[src/rtl/mmcm_pkg.sv]
// mmcm_pkg: shared definitions for the MMCM DRP reconfiguration controller.
//   - state_e        : controller FSM states
//   - Err*           : err_code values
//   - DivMax         : largest legal integer divide
//   - reg1_addr()    : first DRP register of each output; the second is reg1 + 1
//   - reg1_value()   : high/low time word written to reg1
//   - reg2_value()   : edge/no_count merge into the reg2 read-back word
package mmcm_pkg;

  typedef enum logic [3:0] {
    StIdle,
    StAssertRst,
    StRead,
    StWaitRd,
    StWrite,
    StWaitWr,
    StNextReg,
    StRelease,
    StWaitLock,
    StDone,
    StErr
  } state_e;

  localparam logic [1:0] ErrNone        = 2'd0;
  localparam logic [1:0] ErrIllegal     = 2'd1;
  localparam logic [1:0] ErrDrpTimeout  = 2'd2;
  localparam logic [1:0] ErrLockTimeout = 2'd3;

  localparam int unsigned DivMax = 126;

  function automatic logic [6:0] reg1_addr(input logic [2:0] sel);
    logic [6:0] addr;
    case (sel)
      3'd0:    addr = 7'h08;
      3'd1:    addr = 7'h0A;
      3'd2:    addr = 7'h0C;
      3'd3:    addr = 7'h0E;
      3'd4:    addr = 7'h10;
      3'd5:    addr = 7'h06;
      3'd6:    addr = 7'h12;
      default: addr = 7'h00;
    endcase
    return addr;
  endfunction

  // Only called for legal divides (1..126), so bit 7 is always zero and the
  // 6-bit difference equals div - floor(div/2) exactly.
  function automatic logic [15:0] reg1_value(input logic [15:0] rd, input logic [6:0] div);
    logic [5:0] hi;
    logic [5:0] lo;
    hi = div[6:1];
    lo = div[5:0] - hi;
    return {3'b000, rd[12], hi, lo};
  endfunction

  function automatic logic [15:0] reg2_value(input logic [15:0] rd, input logic [6:0] div);
    logic [15:0] val;
    val    = rd;
    val[7] = div[0];
    val[6] = (div == 7'd1);
    return val;
  endfunction

endpackage

[src/rtl/mmcm_lock_sync.sv]
// mmcm_lock_sync: synchroniser for the asynchronous MMCM LOCKED signal plus
// falling-edge detect of the synchronised value.
//   clk_i    : system clock
//   rst_ni   : asynchronous active-low reset (all flops clear to 0)
//   async_i  : raw LOCKED from the MMCM
//   sync_o   : LOCKED after SYNC_STAGES flops
//   fall_o   : high for one cycle after sync_o drops from 1 to 0
module mmcm_lock_sync #(
  parameter int unsigned SYNC_STAGES = 2
) (
  input  logic clk_i,
  input  logic rst_ni,
  input  logic async_i,
  output logic sync_o,
  output logic fall_o
);

  logic [SYNC_STAGES-1:0] sync_q;
  logic                   prev_q;

  always_ff @(posedge clk_i or negedge rst_ni) begin
    if (!rst_ni) begin
      sync_q <= '0;
      prev_q <= 1'b0;
    end else begin
      sync_q <= {sync_q[SYNC_STAGES-2:0], async_i};
      prev_q <= sync_q[SYNC_STAGES-1];
    end
  end

  assign sync_o = sync_q[SYNC_STAGES-1];
  assign fall_o = prev_q & ~sync_q[SYNC_STAGES-1];

endmodule

[src/rtl/mmcm_drp_ctrl.sv]
// mmcm_drp_ctrl: reprograms the integer divide of one MMCM output over DRP.
// A request holds the MMCM in reset, read-modify-writes the two divider
// registers of the selected output, releases reset and waits for lock.
//   clk_in, rst_n_in        : clock (also MMCM DCLK), async active-low reset
//   cfg_valid/ready/sel/div : request handshake, output index, divide value
//   mmcm_daddr/di/do/den/dwe/drdy : DRP master port
//   mmcm_rst, mmcm_locked   : MMCM reset (active high), raw LOCKED
//   locked_sync, busy, done, err, err_code, lock_loss_cnt : status
module mmcm_drp_ctrl
  import mmcm_pkg::*;
#(
  parameter int unsigned NUM_CLKOUT   = 7,
  parameter int unsigned DRP_TIMEOUT  = 255,
  parameter int unsigned LOCK_TIMEOUT = 65535,
  parameter int unsigned SYNC_STAGES  = 2
) (
  input  logic        clk_in,
  input  logic        rst_n_in,
  input  logic        cfg_valid,
  output logic        cfg_ready,
  input  logic [2:0]  cfg_sel,
  input  logic [7:0]  cfg_div,
  output logic [6:0]  mmcm_daddr,
  output logic [15:0] mmcm_di,
  input  logic [15:0] mmcm_do,
  output logic        mmcm_den,
  output logic        mmcm_dwe,
  input  logic        mmcm_drdy,
  output logic        mmcm_rst,
  input  logic        mmcm_locked,
  output logic        locked_sync,
  output logic        busy,
  output logic        done,
  output logic        err,
  output logic [1:0]  err_code,
  output logic [15:0] lock_loss_cnt
);

  localparam int unsigned TimerMax = (DRP_TIMEOUT > LOCK_TIMEOUT) ? DRP_TIMEOUT : LOCK_TIMEOUT;
  localparam int unsigned TimerW   = $clog2(TimerMax + 1);
  localparam logic [TimerW-1:0] DrpLast  = TimerW'(DRP_TIMEOUT - 1);
  localparam logic [TimerW-1:0] LockLast = TimerW'(LOCK_TIMEOUT - 1);

  state_e            state_q, state_d;
  logic [2:0]        sel_q, sel_d;
  logic [6:0]        div_q, div_d;
  logic              idx_q, idx_d;
  logic [TimerW-1:0] timer_q, timer_d;
  logic [1:0]        init_q;
  logic              rst_q, rst_d;
  logic              den_q, den_d, dwe_q, dwe_d;
  logic [6:0]        daddr_q, daddr_d;
  logic [15:0]       di_q, di_d;
  logic              done_q, done_d, err_q, err_d, busy_q, busy_d, ready_q, ready_d;
  logic [1:0]        err_code_q, err_code_d;
  logic [15:0]       loss_q;
  logic              lock_fall;
  logic              illegal;

  mmcm_lock_sync #(
    .SYNC_STAGES(SYNC_STAGES)
  ) u_lock_sync (
    .clk_i  (clk_in),
    .rst_ni (rst_n_in),
    .async_i(mmcm_locked),
    .sync_o (locked_sync),
    .fall_o (lock_fall)
  );

  assign illegal = (32'(cfg_sel) >= NUM_CLKOUT) || (cfg_div == 8'd0) ||
                   (32'(cfg_div) > DivMax);

  always_comb begin
    state_d    = state_q;
    sel_d      = sel_q;
    div_d      = div_q;
    idx_d      = idx_q;
    timer_d    = timer_q;
    rst_d      = rst_q;
    daddr_d    = daddr_q;
    di_d       = di_q;
    err_code_d = err_code_q;

    unique case (state_q)
      StIdle: begin
        // ready_q is only ever high in idle, so it doubles as the accept gate
        if (cfg_valid && ready_q) begin
          sel_d = cfg_sel;
          div_d = cfg_div[6:0];
          if (illegal) begin
            err_code_d = ErrIllegal;
            state_d    = StErr;
          end else begin
            err_code_d = ErrNone;
            rst_d      = 1'b1;
            state_d    = StAssertRst;
          end
        end
      end
      StAssertRst: begin
        idx_d   = 1'b0;
        state_d = StRead;
      end
      StRead: begin
        timer_d = '0;
        state_d = StWaitRd;
      end
      StWaitRd: begin
        if (mmcm_drdy) begin
          di_d    = idx_q ? reg2_value(mmcm_do, div_q) : reg1_value(mmcm_do, div_q);
          state_d = StWrite;
        end else if (timer_q == DrpLast) begin
          err_code_d = ErrDrpTimeout;
          state_d    = StErr;
        end else begin
          timer_d = timer_q + TimerW'(1);
        end
      end
      StWrite: begin
        timer_d = '0;
        state_d = StWaitWr;
      end
      StWaitWr: begin
        if (mmcm_drdy) begin
          state_d = StNextReg;
        end else if (timer_q == DrpLast) begin
          err_code_d = ErrDrpTimeout;
          state_d    = StErr;
        end else begin
          timer_d = timer_q + TimerW'(1);
        end
      end
      StNextReg: begin
        if (!idx_q) begin
          idx_d   = 1'b1;
          state_d = StRead;
        end else begin
          rst_d   = 1'b0;
          state_d = StRelease;
        end
      end
      StRelease: begin
        timer_d = '0;
        state_d = StWaitLock;
      end
      StWaitLock: begin
        if (locked_sync) begin
          state_d = StDone;
        end else if (timer_q == LockLast) begin
          err_code_d = ErrLockTimeout;
          state_d    = StErr;
        end else begin
          timer_d = timer_q + TimerW'(1);
        end
      end
      StDone:  state_d = StIdle;
      StErr:   state_d = StIdle;
      default: state_d = StIdle;
    endcase

    // Address is presented together with the strobe it belongs to
    if (state_d == StRead || state_d == StWrite) begin
      daddr_d = reg1_addr(sel_q) | {6'b0, idx_d};
    end

    // Second edge after reset release lets the MMCM run and opens the port
    if (init_q == 2'b01) begin
      rst_d = 1'b0;
    end

    den_d   = (state_d == StRead) || (state_d == StWrite);
    dwe_d   = (state_d == StWrite);
    done_d  = (state_d == StDone);
    err_d   = (state_d == StErr);
    busy_d  = (state_d != StIdle);
    ready_d = (state_d == StIdle) && init_q[0];
  end

  always_ff @(posedge clk_in or negedge rst_n_in) begin
    if (!rst_n_in) begin
      state_q    <= StIdle;
      sel_q      <= '0;
      div_q      <= '0;
      idx_q      <= 1'b0;
      timer_q    <= '0;
      init_q     <= 2'b00;
      rst_q      <= 1'b1;
      den_q      <= 1'b0;
      dwe_q      <= 1'b0;
      daddr_q    <= '0;
      di_q       <= '0;
      done_q     <= 1'b0;
      err_q      <= 1'b0;
      busy_q     <= 1'b0;
      ready_q    <= 1'b0;
      err_code_q <= ErrNone;
      loss_q     <= '0;
    end else begin
      state_q    <= state_d;
      sel_q      <= sel_d;
      div_q      <= div_d;
      idx_q      <= idx_d;
      timer_q    <= timer_d;
      init_q     <= {init_q[0], 1'b1};
      rst_q      <= rst_d;
      den_q      <= den_d;
      dwe_q      <= dwe_d;
      daddr_q    <= daddr_d;
      di_q       <= di_d;
      done_q     <= done_d;
      err_q      <= err_d;
      busy_q     <= busy_d;
      ready_q    <= ready_d;
      err_code_q <= err_code_d;
      // Lock drops caused by our own reprogramming reset are not losses
      if (lock_fall && !rst_q && (loss_q != 16'hFFFF)) begin
        loss_q <= loss_q + 16'd1;
      end
    end
  end

  assign cfg_ready     = ready_q;
  assign mmcm_daddr    = daddr_q;
  assign mmcm_di       = di_q;
  assign mmcm_den      = den_q;
  assign mmcm_dwe      = dwe_q;
  assign mmcm_rst      = rst_q;
  assign busy          = busy_q;
  assign done          = done_q;
  assign err           = err_q;
  assign err_code      = err_code_q;
  assign lock_loss_cnt = loss_q;

endmodule

[config.mk]
export PLATFORM = ihp-sg13g2
export DESIGN_NAME = mmcm_drp_ctrl
export DESIGN_NICKNAME = d
export VERILOG_FILES = /design/src/rtl/mmcm_pkg.sv /design/src/rtl/mmcm_lock_sync.sv /design/src/rtl/mmcm_drp_ctrl.sv
export SDC_FILE = /design/constraint.sdc
export NUM_CORES = 1
export LEC_CHECK = 0
export BUFFER_PORTS_ARGS = -buffer_cell sg13g2_buf_2
export CAP_MARGIN = 5
export CORE_ASPECT_RATIO = 0.7
export CORE_MARGIN = 22
export CORE_UTILIZATION = 45
export DETAILED_ROUTE_END_ITERATION = 8
export GPL_TIMING_DRIVEN = 0
export PLACE_DENSITY = 0.78
export RECOVER_POWER = 25
export SYNTH_ARGS = -nofsm -noshare
export SYNTH_HDL_FRONTEND = slang
export SYNTH_SLANG_ARGS = --single-unit
[constraint.sdc]
create_clock -name clk_in -period 2.3 [get_ports clk_in]
set_input_delay 0.115 -clock clk_in [delete_from_list [all_inputs] [get_ports clk_in]]
set_output_delay 0.115 -clock clk_in [all_outputs]
set_load 0.005 [all_outputs]
==> impl_metrics.toml, run 1 <==
[drt]
wire_per_inst_um = 26.5
drtIter0Drc = 242
dr.pass1.iters = 4
viasPerCell = 6.04
wl_metal3_um = 6750
drt-total-wl_um = 14400
drc = 0
drt.antenna.violating_nets = 0
metal4WireLength_um = 272
vias = 3284
metal2Wirelength_um = 7400

[sta]
hold_viol = 0
setup_viol = 0
tightest_slew_ns = 0.279
slew_violations = 0
fmax_mhz = 536
fin_crit_ns = 1.87
fin_skew_ns = 0.00427
rsz0062_at_grt = "false"
setup_tns_ns = 0
setup_slack_ns = 0.433
period_share = 0.812
fanout_violations = 1
slew_headroom = 0.889

[grt]
top_usage_layer = "Metal2"
use_metal2 = 0.165
grt_pass1_wl_um = 22800
grt_pass1_vias = 3549
grt_start_max_net_pins = 17
grtUsageTotal = 0.0685
grt_overflow = 0
metal4_usage = 0
use_metal3 = 0.115
antenna_found_initial = 0

[critical_path]
crit_path_start_kind = "flip-flop"
crit_fanout = 8
end_kind = "flip-flop"
critPathArrivalTime_ns = 2.04
crit_type = "reg2reg"
cp.required_ns = 2.47

[synthesis]
syn_inst = 403
synthFlopType = "dfrbpq_1"
yosysUniqueCellTypes = 33
syn-cell-area_um2 = 7220
ys_warn_count = 1
synth-seq-cells = 82
yosysSeqAreaShare = 0.556
avgSynthCellArea_um2 = 17.9

[power_and_ir_drop]
total_power_mw = 5.45
peakVddDrop_v = 0.00575
p_per_area_nw_per_um2 = 604
leakage_nw = 463

[cts]
clock_path_buffers = 2
path_clk_slew_ns = 0.03
ctsHoldBuffers = 4
cts_tree = "done"
htree_levels = 4
post-cts-setup-buffer-count = 0
cts.repair.resized = 0
cts-root-buf = "buf_8"
clock_latency_ns = 0.29
cts.sinks = 82
cts_buffers = 17

[finish]
area_growth_syn_to_layout_pct = 24.9
drive_above_1_share = 0.189
finalNetCount = 564
final_common_cell = "dfrbpq_1"
layout_common_cells = "dfrbpq_1 (82), buf_2 (79), buf_1 (43), inv_1 (40), nor2_1 (34)"
diodes = 0
final_cells = 544
final_util = 0.585

[floorplanning]
taps = 0
ios = 81
die_h_um = 150
core_area_um2 = 15400
rows = 27
initial_core_util = 0.468
die_x_um = 195
dieArea_um2 = 29300

[placement]
numPortBuffers = 76
place_congestion = 0.545
hpwlAfterDp_um = 11400
pre_cts_ws_ns = 0.477
place_inst = 509

[flow_run]
maxCapViolations = 0

[run_status]
status = "finished, violations left"
violations = "max-fanout violations"

[hold_path]
min_path_type = "in2reg"
final timing paths:
path                                       start                    end  slack, ns  cells after the start
min in group asynchronous               rst_n_in             mmcm_di[2]       0.25                      2
max reg2reg                           state_q[1]             timer_q[4]       0.43                     12
min reg2reg                u_lock_sync.sync_q[0]  u_lock_sync.sync_q[1]       0.19                      0
min                                   cfg_sel[0]               sel_q[0]       0.02                      2
max in group asynchronous               rst_n_in       lock_loss_cnt[1]       1.46                      4
max                                   state_q[1]             timer_q[4]       0.43                     12
logic make-up after synthesis:
family,synth area share
AND/OR/NAND/NOR,0.209
flip-flops,0.556
AO/OA/AOI/OAI,0.0808
buffers and inverters,0.0377
XOR/XNOR,0.0663
multiplexers,0.0477
other,0.00201
Yosys cell counts (13+ instances only):
library cell  instances  area [um^2]
mux2_1               19          345
nor4_1               15          163
nor2_1               34          247
inv_1                26          142
nand2b_1             15          136
nand3_1              19          172
buf_1                13         94.3
dfrbpq_1             82         4020
a21oi_1              20          181
nand2_1              28          203
o21ai_1              25          227
xnor2_1              27          392
layout make-up:
class | count | area (um^2)
Sequential cell | 82 | 4020
Fill cell | 799 | 6410
Multi-Input combinational cell | 276 | 2920
Timing Repair Buffer | 109 | 963
Clock inverter | 14 | 76.2
Buffer | 17 | 131
Tie cell | 3 | 21.8
Inverter | 26 | 142
Clock buffer | 17 | 749
sequential cells by signal, indices dropped and copies added (netlist names), 3 cells and up:
register       cells
mmcm_daddr         5
div_q              7
mmcm_di           16
state_q            4
lock_loss_cnt     16
timer_q           16
sel_q              3
through the flow:
stage	instance area, um^2	hold slack [ns]
CTS	9020	0.00529
detailed placement	8130	0.184
global route	9020	0.00615
floorplan	7230	0.147
finish	9020	0.0240
global placement	7920	0.185
critical path, stage by stage (launching register included):
cell and delay, ns:
dfrbpq_1 0.17, buf_2 0.09, buf_1 0.18, nand2b_1 0.18, nand2b_1 0.13, a21oi_2 0.18
a221oi_1 0.08, buf_2 0.13, buf_2 0.09, buf_1 0.15, nor4_1 0.17, xnor2_1 0.13
nor2_1 0.05
layer usage:
metal | share of wire | up-vias
Metal5 | 0.0010 | -
Metal4 | 0.019 | 3
Metal3 | 0.47 | 68
Metal2 | 0.51 | 1500
Metal1 | - | 1713
report_power, final:
part	switching [mW]	internal, mW
Sequential	0.198	2.47
Combinational	0.659	0.594
Clock	0.471	1.06
No activity file was read; power rests on OpenSTA's default activity.
==> run 2, diff against run 1 <==
Clock period 2.3 ns to 1.8 ns, I/O delays scaled along.
==> impl_metrics.toml, run 2 (synthesized netlist as in run 1, its figures left out) <==
[hold_path]
whs_path_depth = 2
min_path_type = "in2reg"
hold_path_end = "div_q[2]"
worstHoldStart = "cfg_div[2]"

[floorplanning]
ios = 81
die_x_um = 195
rows = 27
dieArea_um2 = 29300
die_h_um = 150
core_area_um2 = 15400
taps = 0
initial_core_util = 0.468

[flow_run]
maxCapViolations = 0

[power_and_ir_drop]
sw_frac_of_total = 0.245
total_power_mw = 7.08
power.switching_mw = 1.74
combinationalPowerShare = 0.242
p_seq_frac = 0.482
leakage_nw = 450
clock_power_share = 0.277
intPower_mw = 5.34
peakVddDrop_v = 0.00836
p_per_area_nw_per_um2 = 756

[critical_path]
r2r-start = "state_q[1]"
r2r_setup_slack_ns = 0.12
critPathLaunch = "state_q[1]"
cp.required_ns = 1.97
crit_path_start_kind = "flip-flop"
rr_worst_depth = 9
end_kind = "flip-flop"
crit_type = "reg2reg"
critPathArrivalTime_ns = 1.86
crit_fanout = 8
rr_endpoint = "mmcm_daddr[0]"

[cts]
cts_buffers = 17
cts_tree = "done"
clock_path_buffers = 2
path_clk_slew_ns = 0.03
cts-root-buf = "buf_8"
htree_levels = 4
clock_latency_ns = 0.29
cts.sinks = 82

[drt]
drt-total-wl_um = 15000
drc = 0
wl_metal3_um = 6890
wire_per_inst_um = 26.3
vias = 3397
viasPerCell = 5.94
drt.antenna.violating_nets = 0
drtIter0Drc = 193
dr.pass1.iters = 4
metal2Wirelength_um = 7560
metal4WireLength_um = 561
routed.top_layer = "Metal5"

[finish]
final_common_cell = "buf_2"
final_cells = 572
layout_common_cells = "buf_2 (84), dfrbpq_1 (81), buf_1 (53), inv_1 (40), nor2_1 (34)"
drive_above_1_share = 0.196
nFillCells = 769
area_growth_syn_to_layout_pct = 29.7
finalNetCount = 592
multiInputGateArea_um2 = 2940
diodes = 0
register_area_um2 = 4020

[grt]
antenna_found_initial = 0
grt_pass1_vias = 3621
grt_start_max_net_pins = 17
grt_overflow = 0
grtUsageTotal = 0.0701
grt_pass1_wl_um = 23500

[sta]
rsz0062_at_grt = "false"
fmax_mhz = 594
fanout_violations = 1
fin_skew_ns = 0.00590
tightest_slew_ns = 0.279
fin_crit_ns = 1.68
slew_violations = 0
setup_viol = 0
hold_viol = 0
period_share = 0.936
slew_headroom = 0.889

[placement]
place_inst = 509
hpwlAfterDp_um = 11400
place_congestion = 0.545
numPortBuffers = 76

[run_status]
status = "finished, violations left"
violations = "max-fanout violations"
[run 2: how the worst max path moves through the flow]
stage               endpoint  slack [ns]
6_report       mmcm_daddr[0]        0.12
5_1_grt        mmcm_daddr[3]        0.01
4_1_cts           timer_q[4]       0.009
3_5_place_dp      timer_q[4]       -0.02
3_3_place_gp   mmcm_daddr[4]        0.17
2_1_floorplan     timer_q[9]        0.37
[run 2: timing repair]
item                                   in CTS  in global routing
pin swaps                                   1                 12
hold buffers                               15                  1
setup endpoints to repair                   2                 15
setup buffers                               3                 13
endpoints found under the hold margin      15                  1
resized for setup                           0                  8
[run 2: cell type report]
class,instances,share of cell area
multi-input cells,276,0.314
clock buffers,17,0.0800
clock inverters,14,0.00813
repair buffers,137,0.138
flip-flops and latches,82,0.429
tie cells,3,0.00232
plain buffers,17,0.0139
inverters,26,0.0151
[run 2: power groups by stage]
| stage | Sequential, mW | Combinational, mW | Clock, mW |
|---|---|---|---|
| global placement | 3.41 | 1.48 | 0 |
| finish | 3.41 | 1.71 | 1.96 |
| global route | 3.45 | 1.88 | 2.06 |
| floorplan | 3.37 | 0.990 | 0 |
| detailed placement | 3.42 | 1.59 | 0 |
| CTS | 3.41 | 1.64 | 1.99 |
[run 2: layer usage]
metal / GRT usage / vias to the layer above
Metal5: 0 / -
Metal4: 0 / 3
Metal3: 0.115 / 88
Metal2: 0.173 / 1538
Metal1: - / 1768
[run 2: worst max-delay path, cell delays in order, from the launching register on]
cell      delay, ns
dfrbpq_1       0.17
buf_2          0.09
buf_2          0.12
nor3_2         0.14
nand4_1        0.17
nor4_2         0.26
a21o_1         0.18
or3_1          0.12
a21oi_2        0.15
mux2_1         0.17
[run 2: metrics by stage]
step | worst slack [ns] | hold WS (ns) | instance area (um^2) | utilization | setup TNS (ns)
floorplan | 0.374 | 0.122 | 7230 | - | 0
global placement | 0.167 | 0.181 | 7920 | 0.513 | 0
detailed placement | -0.0225 | 0.181 | 8130 | 0.527 | -0.0225
CTS | 0.00876 | 0.0000828 | 9220 | 0.598 | 0
global route | 0.00987 | 0.00234 | 9370 | 0.607 | 0
finish | 0.115 | 0.0130 | 9370 | 0.607 | 0
==> run 3, diff against run 2 <==
Settings changed: PLACE_DENSITY 0.78 to not set, PLACE_DENSITY_LB_ADDON set to 0.15.
==> impl_metrics.toml, run 3 (synthesized netlist as in run 1, its figures left out) <==
[sta]
fin_crit_ns = 1.72
whs_ns = 0.0140
hold_viol = 0
fanout_violations = 1
setup_slack_ns = 0.0835
slew_headroom = 0.888
fmax_mhz = 583
period_share = 0.954
slew_violations = 0
fin_skew_ns = 0.0119
tightest_slew_ns = 0.282
setup_viol = 0

[drt]
drt.antenna.violating_nets = 0
vias = 3302
wl_metal3_um = 7150
drtIter0Drc = 163
drt-total-wl_um = 14500
metal4WireLength_um = 148
drc = 0
dr.pass1.iters = 4
viasPerCell = 5.79
metal2Wirelength_um = 7230
wire_per_inst_um = 25.5

[finish]
finalNetCount = 590
layout_common_cells = "buf_2 (82), dfrbpq_1 (82), buf_1 (53), inv_1 (40), nor2_1 (34)"
drive_above_1_share = 0.189
nFillCells = 797
diodes = 0
area_growth_syn_to_layout_pct = 29.2
final_cells = 570

[cts]
cts.sinks = 82
path_clk_slew_ns = 0.03
cts_buffers = 17
cts-root-buf = "buf_8"
clock_path_buffers = 2
htree_levels = 4
cts_tree = "done"
clock_latency_ns = 0.30

[critical_path]
crit_chain = "buf_2 > buf_2 > nor3_2 > nand4_1 > nor4_2 > a21o_1 > or3_1 > a21oi_2 > buf_4 > mux2_1"
slowest_delay_ns = 0.22
crit_type = "reg2reg"
crit_fanout = 8
critPathBufInv = 3
rr_endpoint = "mmcm_daddr[3]"
critPathArrivalTime_ns = 1.89
cpLargestDelayFamily = "simple AND/OR/NAND/NOR gates"
cp_common_cell = "buf_2"
critPathLaunch = "state_q[1]"
r2r_setup_slack_ns = 0.08
crit_path_start_kind = "flip-flop"
cp.required_ns = 1.98
end_kind = "flip-flop"
rr_worst_depth = 10
r2r-start = "state_q[1]"
cpMaxStageDelayCell = "nor4_2"

[power_and_ir_drop]
p_per_area_nw_per_um2 = 756
leakage_nw = 444
total_power_mw = 7.06
peakVddDrop_v = 0.0152

[grt]
grt_pass1_vias = 3540
grtUsageTotal = 0.0676
grt_start_max_net_pins = 17
grt_overflow = 0
antenna_found_initial = 0
grt_pass1_wl_um = 22400

[placement]
numPortBuffers = 76
hpwlAfterDp_um = 11300
place_congestion = 0.548
place_inst = 508
pre_cts_ws_ns = -0.0163

[floorplanning]
initial_core_util = 0.468
ios = 81
die_h_um = 150
core_area_um2 = 15400
die_x_um = 195
dieArea_um2 = 29300
rows = 27
taps = 0

[flow_run]
maxCapViolations = 0

[hold_path]
whs_path_depth = 3
worstHoldStart = "mmcm_do[3]"
min_path_type = "in2reg"
hold_path_end = "mmcm_di[3]"

[run_status]
violations = "max-fanout violations"
status = "finished, violations left"
==> run 3: through the flow <==
| step | TNS (ns) | cell area [um^2] | utilization |
|---|---|---|---|
| final | 0 | 9340 | 0.605 |
| after detailed placement | -0.0409 | 8120 | 0.527 |
| after floorplan | 0 | 7230 | - |
| after global routing | -0.0217 | 9340 | 0.605 |
| after CTS | -0.000351 | 9200 | 0.596 |
| after global placement | 0 | 7920 | 0.513 |
==> run 3: what timing repair did <==
action | 4_1_cts | 5_1_grt
gates cloned | 0 | 0
gates resized for setup | 0 | 4
pin swaps | 1 | 8
setup buffers | 3 | 12
endpoints found under the hold margin | 14 | 2
endpoints found under the setup margin | 8 | 13
hold buffers | 14 | 2
==> run 3: worst max path at each step <==
stage	to	slack, ns	cells after the start
final	mmcm_daddr[3]	0.08	10
after global routing	mmcm_daddr[4]	-0.009	10
after CTS	timer_q[9]	-0.0004	10
after detailed placement	timer_q[9]	-0.02	10
after global placement	mmcm_daddr[3]	0.09	7
after floorplan	timer_q[9]	0.37	9
==> run 3: worst min-delay path: stages <==
cell	delay (ns)
buf_2	0.06
a21oi_1	0.08
o21ai_1	0.05
==> run 3: final cells by class <==
cell class	instances	area, um^2	share of cell area
Timing Repair Buffer	135	1270	0.136
Clock buffer	17	749	0.0803
Tie cell	3	21.8	0.00233
Buffer	17	131	0.0140
Clock inverter	14	76.2	0.00816
Sequential cell	82	4020	0.430
Inverter	26	142	0.0152
Multi-Input combinational cell	276	2930	0.313
==> run 3: report_power, final <==
group | switching (mW) | internal, mW
logic | 0.862 | 0.848
clock network | 0.593 | 1.35
registers | 0.257 | 3.15
==> run 3: per-layer routing <==
metal | GRT usage | share of wire | up-vias
Metal5 | 0 | 0 | -
Metal4 | 0 | 0.010 | 0
Metal3 | 0.119 | 0.49 | 33
Metal2 | 0.156 | 0.50 | 1498
Metal1 | - | - | 1771
